`config.mk`:
```
export PLATFORM = ihp-sg13g2
export DESIGN_NAME = soc_obi_apb_arbiter
export DESIGN_NICKNAME = d
export VERILOG_FILES = /design/src/rtl/soc_obi_apb_arbiter.sv
export SDC_FILE = /design/constraint.sdc
export NUM_CORES = 1
export LEC_CHECK = 0
export BUFFER_PORTS_ARGS = -buffer_cell sg13g2_buf_4
export CORE_MARGIN = 30
export CORE_UTILIZATION = 30
export DETAILED_ROUTE_END_ITERATION = 16
export PLACE_DENSITY_LB_ADDON = 0.25
export SLEW_MARGIN = 20
export SYNTH_ARGS = -nofsm -noshare
export SYNTH_HDL_FRONTEND = slang
export SYNTH_SLANG_ARGS = --single-unit
```
`constraint.sdc`:
```
create_clock -name clk_i -period 2.3 [get_ports clk_i]
set_input_delay 0 -clock clk_i [delete_from_list [all_inputs] [get_ports clk_i]]
set_output_delay 0 -clock clk_i [all_outputs]
set_load 0.1 [all_outputs]
```
`src/rtl/soc_obi_apb_arbiter.sv`:
```
// rtl/soc_obi_apb_arbiter.sv - round-robin OBI-to-APB arbiter for the shared 32-bit SoC APB segment
// One transaction in flight; 64-bit OBI accesses are narrowed to one 32-bit APB lane.

package soc_bus_pkg;
  typedef struct packed {
    logic [47:0] addr;
    logic        we;
    logic [7:0]  be;
    logic [63:0] wdata;
    logic [3:0]  aid;
  } soc_obi_a_t;

  typedef struct packed {
    logic       req;
    soc_obi_a_t a;
  } soc_obi_req_t;

  typedef struct packed {
    logic [63:0] rdata;
    logic [3:0]  rid;
    logic        err;
  } soc_obi_r_t;

  typedef struct packed {
    logic       gnt;
    logic       rvalid;
    soc_obi_r_t r;
  } soc_obi_rsp_t;

  typedef struct packed {
    logic        psel;
    logic        penable;
    logic [31:0] paddr;
    logic        pwrite;
    logic [2:0]  pprot;
    logic [31:0] pwdata;
    logic [3:0]  pstrb;
  } soc_apb_req_t;

  typedef struct packed {
    logic        pready;
    logic [31:0] prdata;
    logic        pslverr;
  } soc_apb_resp_t;
endpackage

module soc_obi_apb_arbiter
  import soc_bus_pkg::*;
#(
  parameter int unsigned NumReq        = 4,
  parameter int unsigned TimeoutCycles = 1024
) (
  input  logic          clk_i,
  input  logic          rst_ni,
  input  soc_obi_req_t  obi_req_i [NumReq],
  output soc_obi_rsp_t  obi_rsp_o [NumReq],
  output soc_apb_req_t  apb_req_o,
  input  soc_apb_resp_t apb_rsp_i,
  output logic          busy_o,
  output logic          timeout_o
);
  localparam int unsigned     IdxW     = (NumReq > 1) ? $clog2(NumReq) : 1;
  localparam logic [31:0]     ToLast   = (TimeoutCycles == 0) ? 32'd0 : 32'(TimeoutCycles - 1);
  localparam logic [IdxW-1:0] LastInit = IdxW'(NumReq - 1);

  typedef enum logic [2:0] {IDLE, SETUP, ACCESS, ERR, RESP} state_e;

  state_e          state_q, state_d;
  logic [IdxW-1:0] last_q, sel_q, win;
  logic            found, chk_fail, hi, to_hit;
  int unsigned     cand;
  soc_obi_a_t      a_q;
  logic [31:0]     rdata_q, cnt_q;
  logic            err_q, timeout_q;

  // Search starts just after the previous winner, wrapping, so priority rotates.
  always_comb begin
    found = 1'b0;
    win   = last_q;
    cand  = 0;
    for (int unsigned k = 1; k <= NumReq; k++) begin
      cand = 32'(last_q) + k;
      if (cand >= NumReq) cand = cand - NumReq;
      if (!found && obi_req_i[IdxW'(cand)].req) begin
        found = 1'b1;
        win   = IdxW'(cand);
      end
    end
  end

  assign chk_fail = (obi_req_i[win].a.addr[47:32] != 16'd0) ||
                    ((obi_req_i[win].a.be[7:4] != 4'd0) && (obi_req_i[win].a.be[3:0] != 4'd0));
  assign hi       = (a_q.be[7:4] != 4'd0) || ((a_q.be == 8'd0) && a_q.addr[2]);
  assign to_hit   = (TimeoutCycles != 0) && (cnt_q == ToLast);

  always_ff @(posedge clk_i or negedge rst_ni) begin
    if (!rst_ni) state_q <= IDLE;
    else         state_q <= state_d;
  end

  always_comb begin
    state_d = state_q;
    unique case (state_q)
      IDLE:    if (found) state_d = chk_fail ? ERR : SETUP;
      SETUP:   state_d = ACCESS;
      ACCESS:  if (apb_rsp_i.pready || to_hit) state_d = RESP;
      ERR:     state_d = RESP;
      RESP:    state_d = IDLE;
      default: state_d = IDLE;
    endcase
  end

  always_comb begin
    apb_req_o = '0;
    for (int unsigned i = 0; i < NumReq; i++) obi_rsp_o[i] = '0;
    if (state_q == IDLE && found) obi_rsp_o[win].gnt = 1'b1;
    if (state_q == SETUP || state_q == ACCESS) begin
      apb_req_o.psel    = 1'b1;
      apb_req_o.penable = (state_q == ACCESS);
      apb_req_o.paddr   = a_q.addr[31:0];
      apb_req_o.pwrite  = a_q.we;
      if (a_q.we) begin
        apb_req_o.pwdata = hi ? a_q.wdata[63:32] : a_q.wdata[31:0];
        apb_req_o.pstrb  = hi ? a_q.be[7:4] : a_q.be[3:0];
      end
    end
    if (state_q == RESP) begin
      obi_rsp_o[sel_q].rvalid  = 1'b1;
      obi_rsp_o[sel_q].r.rdata = {rdata_q, rdata_q};
      obi_rsp_o[sel_q].r.rid   = a_q.aid;
      obi_rsp_o[sel_q].r.err   = err_q;
    end
  end

  // rdata_q is forced to zero for writes and errors so RESP can replicate it unconditionally.
  always_ff @(posedge clk_i or negedge rst_ni) begin
    if (!rst_ni) begin
      last_q    <= LastInit;
      sel_q     <= '0;
      a_q       <= '0;
      rdata_q   <= '0;
      cnt_q     <= '0;
      err_q     <= 1'b0;
      timeout_q <= 1'b0;
    end else begin
      timeout_q <= 1'b0;
      case (state_q)
        IDLE: if (found) begin
          sel_q  <= win;
          last_q <= win;
          a_q    <= obi_req_i[win].a;
        end
        SETUP: cnt_q <= '0;
        ACCESS: begin
          if (apb_rsp_i.pready) begin
            rdata_q <= (a_q.we || apb_rsp_i.pslverr) ? 32'd0 : apb_rsp_i.prdata;
            err_q   <= apb_rsp_i.pslverr;
          end else if (to_hit) begin
            rdata_q   <= '0;
            err_q     <= 1'b1;
            timeout_q <= 1'b1;
          end else begin
            cnt_q <= cnt_q + 32'd1;
          end
        end
        ERR: begin
          rdata_q <= '0;
          err_q   <= 1'b1;
        end
        default: ;
      endcase
    end
  end

  assign busy_o    = (state_q != IDLE);
  assign timeout_o = timeout_q;
endmodule

```
==> results of run 1 <==
[state kept, by name, indices dropped and copies added (netlist names)]
| signal | flops |
|---|---|
| a_q | 109 |
| cnt_q | 32 |
| err_q | 1 |
| last_q | 2 |
| rdata_q | 32 |
| sel_q | 2 |
| state_q | 3 |
| timeout_o | 1 |
[metal layers]
layer / routed length (µm) / vias to the layer above / GRT usage (%) / share of wire (%)
Metal1: - / 6915 / - / -
Metal2: 55400 / 6757 / 28.0 / 50
Metal3: 52900 / 282 / 20.8 / 48
Metal4: 2020 / 6 / 0.291 / 1.8
Metal5: 61 / - / 0 / 0.055
[report_power, final]
part,switching (W),internal [W]
registers,0.000621,0.00607
logic,0.00607,0.00494
clock network,0.00124,0.00310
total,0.00793,0.0141
[critical path, delay by kind of cell (launching register included)]
family | cells | cell delay [ps]
AOI/OAI and AO/OA | 2 | 200
buffers and inverters | 2 | 590
DFF | 1 | 210
and+or+nand+nor | 5 | 890
[synthesized netlist by cell type (12+ instances only)]
cell type and n:
dfrbpq_1 182, o21ai_1 59, buf_2 28, mux4_1 101, nand4_1 18, and4_1 38, xnor2_1 12, nor4_1 44
nand2b_1 25, a21oi_1 82, buf_1 216, nor2_1 41, nand2_1 166, inv_1 16, mux2_1 113, nor3_1 12
and2_1 184
[cells by family (layout without fill, tap and decap cells)]
family,after synthesis,count (layout),synth area share (%)
simple gates,564,564,21.6
compound gates,145,145,5.64
other cells,1,3,0.0307
mux,214,214,25.0
flops,182,182,37.7
xor+xnor,20,20,1.23
buf+inv,270,1213,8.77
[what timing repair did]
item,in CTS,in global routing
hold endpoints to repair,34,0
resized for setup,0,1
endpoints found under the setup margin,0,15
hold buffers,36,0
[layout make-up]
cell class	instances	share of cell area [%]
Tie cell	3	0.0556
Sequential cell	182	22.8
Clock buffer	49	5.68
Clock inverter	10	0.139
Inverter	16	0.222
Timing Repair Buffer	1138	38.8
Multi-Input combinational cell	943	32.3
[through the flow]
stage          setup WS [ps]  total power [W]
2_1_floorplan           79.5           0.0143
3_3_place_gp             482           0.0176
3_5_place_dp             442           0.0177
4_1_cts                  165           0.0221
5_1_grt                 35.6           0.0230
6_report                 285           0.0220
[worst max path at each step]
| stage | from | endpoint | slack (ps) |
|---|---|---|---|
| finish | cnt_q[18]$_DFFE_PN0P_ | err_q$_DFFE_PN0P_ | 290 |
| global route | state_q[1]$_DFFE_PN0P_ | apb_req_o[60] | 40 |
| CTS | state_q[1]$_DFFE_PN0P_ | apb_req_o[9] | 160 |
| detailed placement | last_q[0]$_DFFE_PN1P_ | a_q[79]$_DFFE_PN0P_ | 440 |
| global placement | state_q[2]$_DFFE_PN0P_ | last_q[0]$_DFFE_PN1P_ | 480 |
| floorplan | state_q[2]$_DFFE_PN0P_ | obi_rsp_o[212] | 80 |
==> results by group, run 1 <==
CTS
  • CTS tree: built
  • # H-tree levels: 5
  • CTS Buffer Depth: 3
  • Worst-path clk slew: 20 ps
  • Worst skew pair latency: 290 ps
  • CTS Buf Count: 49
  • CTS Sinks: 182
  • # Post-CTS Setup Buffers: 0
  • Clock root buffer: buf_16

Cells and area
  • Nets@finish: 2873
  • Finished layout cell area: 0.0392 mm²
  • Commonest cells after routing, fill and taps aside: buf_4, and2_1, dfrbpq_1, buf_1, nand2_1
  • Multi-input logic area: 0.0126 mm²
  • Share of layout cells above drive strength 1: 42.0%
  • Final core utilization: 49.9%
  • Area grow syn2layout: 65.7%
  • Filler cell count: 4327
  • Commonest non-fill, non-tap cell in the layout: buf_4
  • Fin cells: 2341
  • Reg area: 0.00892 mm²
  • Antenna fix cells: 0

STA
  • Final worst path period share: 87.6%
  • Worst clock skew: 5.98 ps
  • Slew Limit Fails: 0
  • Pins over their fanout limit: 1
  • Unrepaired setup endpoints after global routing: false
  • Min cycle time layout: 2010 ps
  • Endpoints failing setup: 0
  • Hold Vio Cnt, Final: 0
  • Relative slew slack: 79.7%
  • Setup TNS: 0 ps
  • Maximum clock rate: 0.496 GHz
  • Slew @ Worst Pin: 510 ps
  • Hold WS: 60.1 ps

Job
  • Max capacitance violation total: 0

Setup path
  • Most frequent CP cell: nor4_1
  • Crit Path Class: flip-flop to flip-flop
  • FF-to-FF Start: cnt_q[18]$_DFFE_PN0P_
  • Critical-path cell list: or4_1 -> nor4_1 -> nor2b_2 -> a21o_1 -> nand2_2 -> buf_2 -> nor4_1 -> dlygate4sd3_1 -> a21oi_1
  • FF-to-FF End: err_q$_DFFE_PN0P_
  • Slowest CP cell: dlygate4sd3_1
  • Slowest stage delay, CP: 420 ps
  • Worst path required time: 2470 ps
  • Setup crit end kind: flip-flop
  • Worst setup SP type: flip-flop
  • Setup slack, reg-to-reg: 290 ps
  • Data arrival, critical path: 2180 ps
  • Reg2reg path depth: 9
  • CP max FO: 8

Floorplanning
  • Row Count: 74
  • Tap cells: 0
  • Initial core utilization: 30.1%
  • Total Die Area: 0.116 mm²
  • # IOs: 900
  • DIE WIDTH: 341 µm
  • Core area: 0.0784 mm²
  • Die Height: 341 µm

Min path
  • Hold Crit Depth: 3
  • Hold Path End: a_q[85]$_DFFE_PN0P_
  • Hold Path Class: primary input to flip-flop
  • Worst Hold Launch: obi_req_i[85]

Power and ir drop
  • Cell area power density: 563 mW/mm²
  • Maximum vdd drop: 0.0139 V
  • Leakage power total: 2880 nW

Logic synthesis
  • Ranking of synthesized cells by area: dfrbpq_1, mux4_1, mux2_1
  • Post-synth top area share: 37.7%
  • Top_reg_cell synth: dfrbpq_1
  • Register area share after synthesis: 37.7%
  • Synth Register Bits: 182
  • Cell Area, Synth: 0.0236 mm²
  • Cell variety after synth: 32
  • Cells after synthesis: 1396
  • Syn avg cell area: 16.9 µm²
  • Dominant cell type by area after synthesis: dfrbpq_1
  • Ys Warns: 1

Drt
  • Vias per cell: 5.96
  • Routed WL: 110000 µm
  • Vias: 13960
  • Pre-antenna DRT Iters: 5
  • DR DRC count: 0
  • 1st-iter DRT viols: 720
  • Post-DR wirelength/cell: 47.1 µm
  • Antenna viol nets, final: 0

GRT
  • Largest net degree at the start of global routing: 17
  • Vias in the first global route: 15262
  • Global route overflow: 0
  • First-pass GRT wire length: 149000 µm
  • Initial antenna violation count: 0
  • GRT Total Usage: 12.1%

Placement
  • Placed Area: 0.0363 mm²
  • RePlAce Congestion: 0.700
  • Placed Cells: 2246
  • DP HPWL: 97900 µm
  • I/O Buffers: 896

Run status
  • Failing checks: fanout limit
  • Status: complete, but fails checks
(Power assumes the default switching activity.)
==> run 2, diff against run 1 <==
--- a/config.mk
+++ b/config.mk
@@ -6,9 +6,10 @@
 export NUM_CORES = 1
 export LEC_CHECK = 0
 export BUFFER_PORTS_ARGS = -buffer_cell sg13g2_buf_4
-export CORE_MARGIN = 30
-export CORE_UTILIZATION = 30
+export CAP_MARGIN = 20
+export CORE_AREA = 30 30 276 279
 export DETAILED_ROUTE_END_ITERATION = 16
+export DIE_AREA = 0 0 306 309
 export PLACE_DENSITY_LB_ADDON = 0.25
 export SLEW_MARGIN = 20
 export SYNTH_ARGS = -nofsm -noshare
==> run 2 against run 1 <==
The flow still finishes with violations (fanout limit); utilization is 19 points higher; sequential power barely moved; register-to-register slack worse by 240 ps; final area grew 6.2%; combinational power grew 13%; first-iteration DRC count up 60%; die area shrank 19%; largest cell class unchanged.
==> results by group, run 2 (synthesis results as in run 1) <==
Run status
  • Status: complete, but fails checks
  • Failing checks: fanout limit

STA
  • Maximum clock rate: 0.444 GHz (-11%)
  • Slew Limit Fails: 0 (unchanged)
  • Hold WS: 28.2 ps (-31.9 ps)
  • Worst clock skew: 25.5 ps (+19.5 ps)
  • Pins over their fanout limit: 1 (unchanged)
  • Endpoints failing setup: 0 (unchanged)
  • Min cycle time layout: 2250 ps (+239 ps)
  • Hold Vio Cnt, Final: 0 (unchanged)
  • Relative slew slack: 81.2% (+1.5 points)
  • Final worst path period share: 98.0% (+10 points)
  • Slew @ Worst Pin: 471 ps (-38.5 ps)

Setup path
  • Reg2reg path depth: 9 (unchanged)
  • Worst path required time: 2560 ps (+90 ps)
  • Setup slack, reg-to-reg: 50 ps (-240 ps)
  • Worst setup SP type: flip-flop
  • Setup crit end kind: flip-flop
  • FF-to-FF End: a_q[77]$_DFFE_PN0P_
  • Data arrival, critical path: 2520 ps (+340 ps)
  • Crit Path Class: flip-flop to flip-flop
  • CP max FO: 8 (unchanged)
  • FF-to-FF Start: last_q[0]$_DFFE_PN1P_

CTS
  • CTS Buf Count: 49 (unchanged)
  • CTS Sinks: 182 (unchanged)
  • # H-tree levels: 5 (unchanged)
  • Worst-path clk slew: 30 ps (about the same)
  • CTS tree: built
  • Clock root buffer: buf_8
  • CTS Buffer Depth: 3 (unchanged)
  • # Post-CTS Setup Buffers: 0 (unchanged)
  • Worst skew pair latency: 390 ps (+100 ps)

Drt
  • Pre-antenna DRT Iters: 5 (unchanged)
  • DR DRC count: 0 (unchanged)
  • 1st-iter DRT viols: 1154 (+60%)
  • Routed WL: 121000 µm (+9.5%)
  • Post-DR wirelength/cell: 47.8 µm (+1.3%)
  • Vias per cell: 6.29 (+5.4%)
  • Vias: 15906 (+14%)
  • Antenna viol nets, final: 0 (unchanged)

Power and ir drop
  • Clock power frac: 14.0% (-5.7 points)
  • Internal: 0.0142 W (+0.73%)
  • Cell area power density: 534 mW/mm² (-5.0%)
  • P_sw: 0.00803 W (+1.2%)
  • Maximum vdd drop: 0.0125 V (-10%)
  • Leakage power total: 1700 nW (-41%)
  • Total power: 0.0222 W (+0.89%)
  • Net Sw Frac: 36.1% (+0.11 points)
  • Comb power frac: 55.9% (+6.0 points)
  • Sequential share of power: 30.2% (about the same)

Cells and area
  • Filler cell count: 2525 (-42%)
  • Commonest non-fill, non-tap cell in the layout: buf_4
  • Top Registers: a_q (109), cnt_q (32), rdata_q (32)
  • Nets@finish: 3062 (+6.6%)
  • Reg area: 0.00892 mm² (unchanged)
  • Multi-input logic area: 0.0127 mm² (about the same)
  • Area grow syn2layout: 76.1%
  • Most flop-heavy register: a_q
  • Antenna fix cells: 0 (unchanged)
  • Max reg flops: 109 (unchanged)
  • Commonest cells after routing, fill and taps aside: buf_4, dlygate4sd3_1, and2_1, dfrbpq_1, buf_1
  • Share of layout cells above drive strength 1: 38.4% (-3.6 points)
  • Fin cells: 2530 (+8.1%)

Floorplanning
  • Tap cells: 0 (unchanged)
  • Die Height: 309 µm (-9.3%)
  • DIE WIDTH: 306 µm (-10%)
  • Total Die Area: 0.0946 mm² (-19%)
  • Core area: 0.0604 mm² (-23%)
  • Row Count: 65 (-12%)
  • # IOs: 900 (unchanged)
  • Initial core utilization: 39.1% (+9.0 points)

Placement
  • DP HPWL: 98700 µm (+0.78%)
  • RePlAce Congestion: 0.778 (+11%)
  • Placed Cells: 2239 (-0.31%)
  • I/O Buffers: 896 (unchanged)

Job
  • Max capacitance violation total: 0 (unchanged)

Min path
  • Hold Path End: a_q[57]$_DFFE_PN0P_
  • Hold Crit Depth: 3 (unchanged)
  • Hold Path Class: primary input to flip-flop
  • Worst Hold Launch: obi_req_i[309]

GRT
  • GRT Total Usage: 15.5% (+3.5 points)
  • First-pass GRT wire length: 155000 µm (+4.4%)
  • Global route overflow: 0 (unchanged)
  • Vias in the first global route: 16118 (+5.6%)
  • Initial antenna violation count: 0 (unchanged)
  • Largest net degree at the start of global routing: 17 (unchanged)
run 2: cell count changes in the layout (fill, tap and decap cells not counted):
cell           previous run  this run
buf_16                   49        16
nor3_1                   12        11
dlygate4sd3_1            36       232
nand2_2                   2         3
nor3_2                    1         2
buf_2                    24        10
buf_1                   174       180
nand2_1                 165       164
buf_4                   902       901
buf_8                     2        37
run 2: how the worst max path moves through the flow:
stage / startpoint / to / slack (ps) / cells past startpoint
floorplan: state_q[2]$_DFFE_PN0P_ / obi_rsp_o[212] / 80 / 6
global placement: state_q[1]$_DFFE_PN0P_ / apb_req_o[35] / 430 / 7
detailed placement: state_q[1]$_DFFE_PN0P_ / apb_req_o[35] / 380 / 7
CTS: last_q[0]$_DFFE_PN1P_ / a_q[45]$_DFFE_PN0P_ / 70 / 9
global route: last_q[0]$_DFFE_PN1P_ / a_q[24]$_DFFE_PN0P_ / -80 / 8
finish: last_q[0]$_DFFE_PN1P_ / a_q[77]$_DFFE_PN0P_ / 50 / 9
run 2: timing repair:
item                                    CTS  global route
pin swaps                                 0             0
hold endpoints to repair                124            17
resized for setup                         1             3
hold buffers                            198            34
endpoints found under the setup margin    1            23
run 2: stage by stage:
| step | area, µm² | setup slack [ps] | TNS (ps) | util (%) |
|---|---|---|---|---|
| after floorplan | 23700 | 79.5 | 0 | - |
| after global placement | 36200 | 429 | 0 | 60.0 |
| after detailed placement | 36200 | 378 | 0 | 60.0 |
| after CTS | 41000 | 67.2 | 0 | 68.0 |
| after global routing | 41600 | -81.2 | -109 | 68.9 |
| final | 41600 | 46.4 | 0 | 68.9 |
run 2: power groups by stage:
stage	Combinational [W]	Clock, W	Sequential, W
2_1_floorplan	0.00786	0	0.00641
3_5_place_dp	0.0109	0	0.00671
3_3_place_gp	0.0107	0	0.00670
4_1_cts	0.0120	0.00312	0.00669
6_report	0.0124	0.00311	0.00671
5_1_grt	0.0130	0.00325	0.00681
run 2: cell type report:
class                      instances  share of cell area (%)
clock buffer                      49                    3.62
tie                                3                  0.0523
multi-input combinational        943                    30.4
sequential                       182                    21.4
inverter                          16                   0.209
clock inverter                    10                   0.131
timing repair buffer            1327                    44.1
run 2: metal layers:
layer   wire length (µm)  vias up  global-route usage (%)
Metal5               180        -                  0.0654
Metal4              6920       14                    1.34
Metal3             53700      648                    25.4
Metal1                 -     7306                       -
Metal2             60100     7938                    36.6
run 2: worst max-delay path, stage by stage, from the launching register on:
cell	delay, ps
dfrbpq_1	210
nand2_1	230
and3_1	160
a21oi_1	130
buf_8	140
buf_4	140
buf_1	310
mux4_1	310
dlygate4sd3_1	390
mux2_1	120
==> run 3, diff against run 2 <==
--- a/config.mk
+++ b/config.mk
@@ -10,7 +10,7 @@
 export CORE_AREA = 30 30 276 279
 export DETAILED_ROUTE_END_ITERATION = 16
 export DIE_AREA = 0 0 306 309
-export PLACE_DENSITY_LB_ADDON = 0.25
+export PLACE_DENSITY = 0.69
 export SLEW_MARGIN = 20
 export SYNTH_ARGS = -nofsm -noshare
 export SYNTH_HDL_FRONTEND = slang
==> run 3 against run 2 <==
The run still ends with fanout limit unresolved; clock skew fell by 17 ps; clock power barely moved; global-route usage rose by 0.24 points; hold slack barely moved; final cell count fell by 0.36%.
==> results by group, run 3 (synthesis results as in run 1) <==
STA
  • Worst clock skew: 8.88 ps (-16.6 ps)
  • Maximum clock rate: 0.465 GHz (+4.7%)
  • Hold WS: 28.3 ps (+0.105 ps)
  • Setup TNS: 0 ps (unchanged)
  • Slew @ Worst Pin: 619 ps (+148 ps)
  • Unrepaired setup endpoints after global routing: false
  • Min cycle time layout: 2150 ps (-102 ps)
  • Final worst path period share: 93.6% (-4.4 points)
  • Pins over their fanout limit: 1 (unchanged)
  • Endpoints failing setup: 0 (unchanged)
  • Slew Limit Fails: 0 (unchanged)
  • Hold Vio Cnt, Final: 0 (unchanged)
  • Relative slew slack: 75.3% (-5.9 points)

CTS
  • CTS Buffer Depth: 3 (unchanged)
  • Worst skew pair latency: 380 ps (about the same)
  • # H-tree levels: 5 (unchanged)
  • CTS Sinks: 182 (unchanged)
  • Clock root buffer: buf_8
  • CTS Buf Count: 49 (unchanged)
  • # Post-CTS Setup Buffers: 0 (unchanged)
  • CTS tree: built
  • Worst-path clk slew: 30 ps (about the same)

Floorplanning
  • Initial core utilization: 39.1% (unchanged)
  • Die Height: 309 µm (unchanged)
  • # IOs: 900 (unchanged)
  • Tap cells: 0 (unchanged)
  • Core area: 0.0604 mm² (unchanged)
  • Row Count: 65 (unchanged)
  • DIE WIDTH: 306 µm (unchanged)
  • Total Die Area: 0.0946 mm² (unchanged)

Cells and area
  • Top Registers: a_q (109), cnt_q (32), rdata_q (32)
  • Max reg flops: 109 (unchanged)
  • Nets@finish: 3053 (-0.29%)
  • Finished layout cell area: 0.0415 mm² (-0.21%)
  • Most flop-heavy register: a_q
  • Commonest cells after routing, fill and taps aside: buf_4, dlygate4sd3_1, and2_1, dfrbpq_1, nand2_1
  • Area grow syn2layout: 75.7%
  • Commonest non-fill, non-tap cell in the layout: buf_4
  • Antenna fix cells: 0 (unchanged)
  • Share of layout cells above drive strength 1: 39.4% (+1.0 points)

GRT
  • Largest net degree at the start of global routing: 17 (unchanged)
  • GRT Total Usage: 15.8% (+0.24 points)
  • Initial antenna violation count: 0 (unchanged)
  • Global route overflow: 0 (unchanged)
  • First-pass GRT wire length: 157000 µm (+1.2%)
  • Vias in the first global route: 16320 (+1.3%)

Power and ir drop
  • Leakage power total: 1680 nW (-0.82%)
  • Maximum vdd drop: 0.0103 V (-18%)
  • Total power: 0.0220 W (-0.88%)
  • Cell area power density: 531 mW/mm² (-0.67%)

Placement
  • DP HPWL: 101000 µm (+2.6%)
  • RePlAce Congestion: 0.738 (-5.1%)
  • I/O Buffers: 896 (unchanged)
  • Placed Area: 0.0364 mm² (+0.34%)

Run status
  • Failing checks: fanout limit
  • Status: complete, but fails checks

Min path
  • Hold Path Class: primary input to flip-flop

Drt
  • DR DRC count: 0 (unchanged)
  • Routed WL: 117000 µm (-2.8%)
  • Post-DR wirelength/cell: 46.6 µm (-2.5%)
  • 1st-iter DRT viols: 1032 (-11%)
  • Vias: 15408 (-3.1%)
  • Antenna viol nets, final: 0 (unchanged)
  • Vias per cell: 6.11 (-2.8%)
  • Pre-antenna DRT Iters: 5 (unchanged)

Setup path
  • CP max FO: 8 (unchanged)
  • Worst setup SP type: flip-flop
  • Data arrival, critical path: 2410 ps (-110 ps)
  • Crit Path Class: flip-flop to flip-flop
  • Setup crit end kind: flip-flop
  • Worst path required time: 2560 ps (about the same)

Job
  • Max capacitance violation total: 0 (unchanged)
## run 3: cell types whose count changed in the layout (fill, tap and decap cells not counted)
cell,change
buf_8,+3
buf_1,-18
buf_2,+17
buf_4,+2
dlygate4sd3_1,-13
## run 3: area by class of cell
cell class,count,area (µm²)
timing repair buffer,1318,18300
clock buffer,49,1500
inverter,16,87.1
fill,2594,18900
multi-input combinational,943,12700
tie,3,21.8
sequential,182,8920
clock inverter,10,54.4
## run 3: final timing paths
path	cells after the start	slack [ps]	endpoint	from
setup reg to reg	9	150	a_q[26]$_DFFE_PN0P_	last_q[0]$_DFFE_PN1P_
hold / removal	3	30	a_q[62]$_DFFE_PN0P_	obi_req_i[314]
min in group asynchronous	2	270	a_q[35]$_DFFE_PN0P_	rst_ni
max in group asynchronous	6	1110	a_q[50]$_DFFE_PN0P_	rst_ni
setup / recovery	9	150	a_q[26]$_DFFE_PN0P_	last_q[0]$_DFFE_PN1P_
hold reg to reg	2	300	a_q[69]$_DFFE_PN0P_	a_q[69]$_DFFE_PN0P_
## run 3: through the flow
step | utilization (%) | cells | setup WS, ps
6_report | 68.7 | 2521 | 148
5_1_grt | 68.7 | 2521 | 39.0
4_1_cts | 68.6 | 2516 | 31.5
3_5_place_dp | 60.2 | 2243 | 431
3_3_place_gp | 60.2 | 2243 | 489
2_1_floorplan | - | 1398 | 79.5
## run 3: worst max-delay path, cell delays in order, from the launching register on
cell	delay, ps
dfrbpq_1	210
nand2_1	160
buf_1	150
nand2_1	70
a21o_1	360
buf_4	230
buf_2	160
mux4_1	170
dlygate4sd3_1	400
mux2_1	110
## run 3: routing by layer
metal / track usage, % / vias to the layer above / routed length [µm]
Metal1: - / 7279 / -
Metal2: 36.9 / 7673 / 58700
Metal3: 26.2 / 445 / 54300
Metal4: 1.14 / 11 / 4220
Metal5: 0.0690 / - / 199
## run 3: what timing repair did
action                                  CTS  global route
hold buffers                            214             5
endpoints found under the hold margin   135             3
gates resized for setup                   0             4
endpoints found under the setup margin    0            27
## run 3: power breakdown
group          switching (W)  internal [W]
registers           0.000683       0.00606
logic                0.00613       0.00602
clock network        0.00106       0.00208
total                0.00788        0.0142
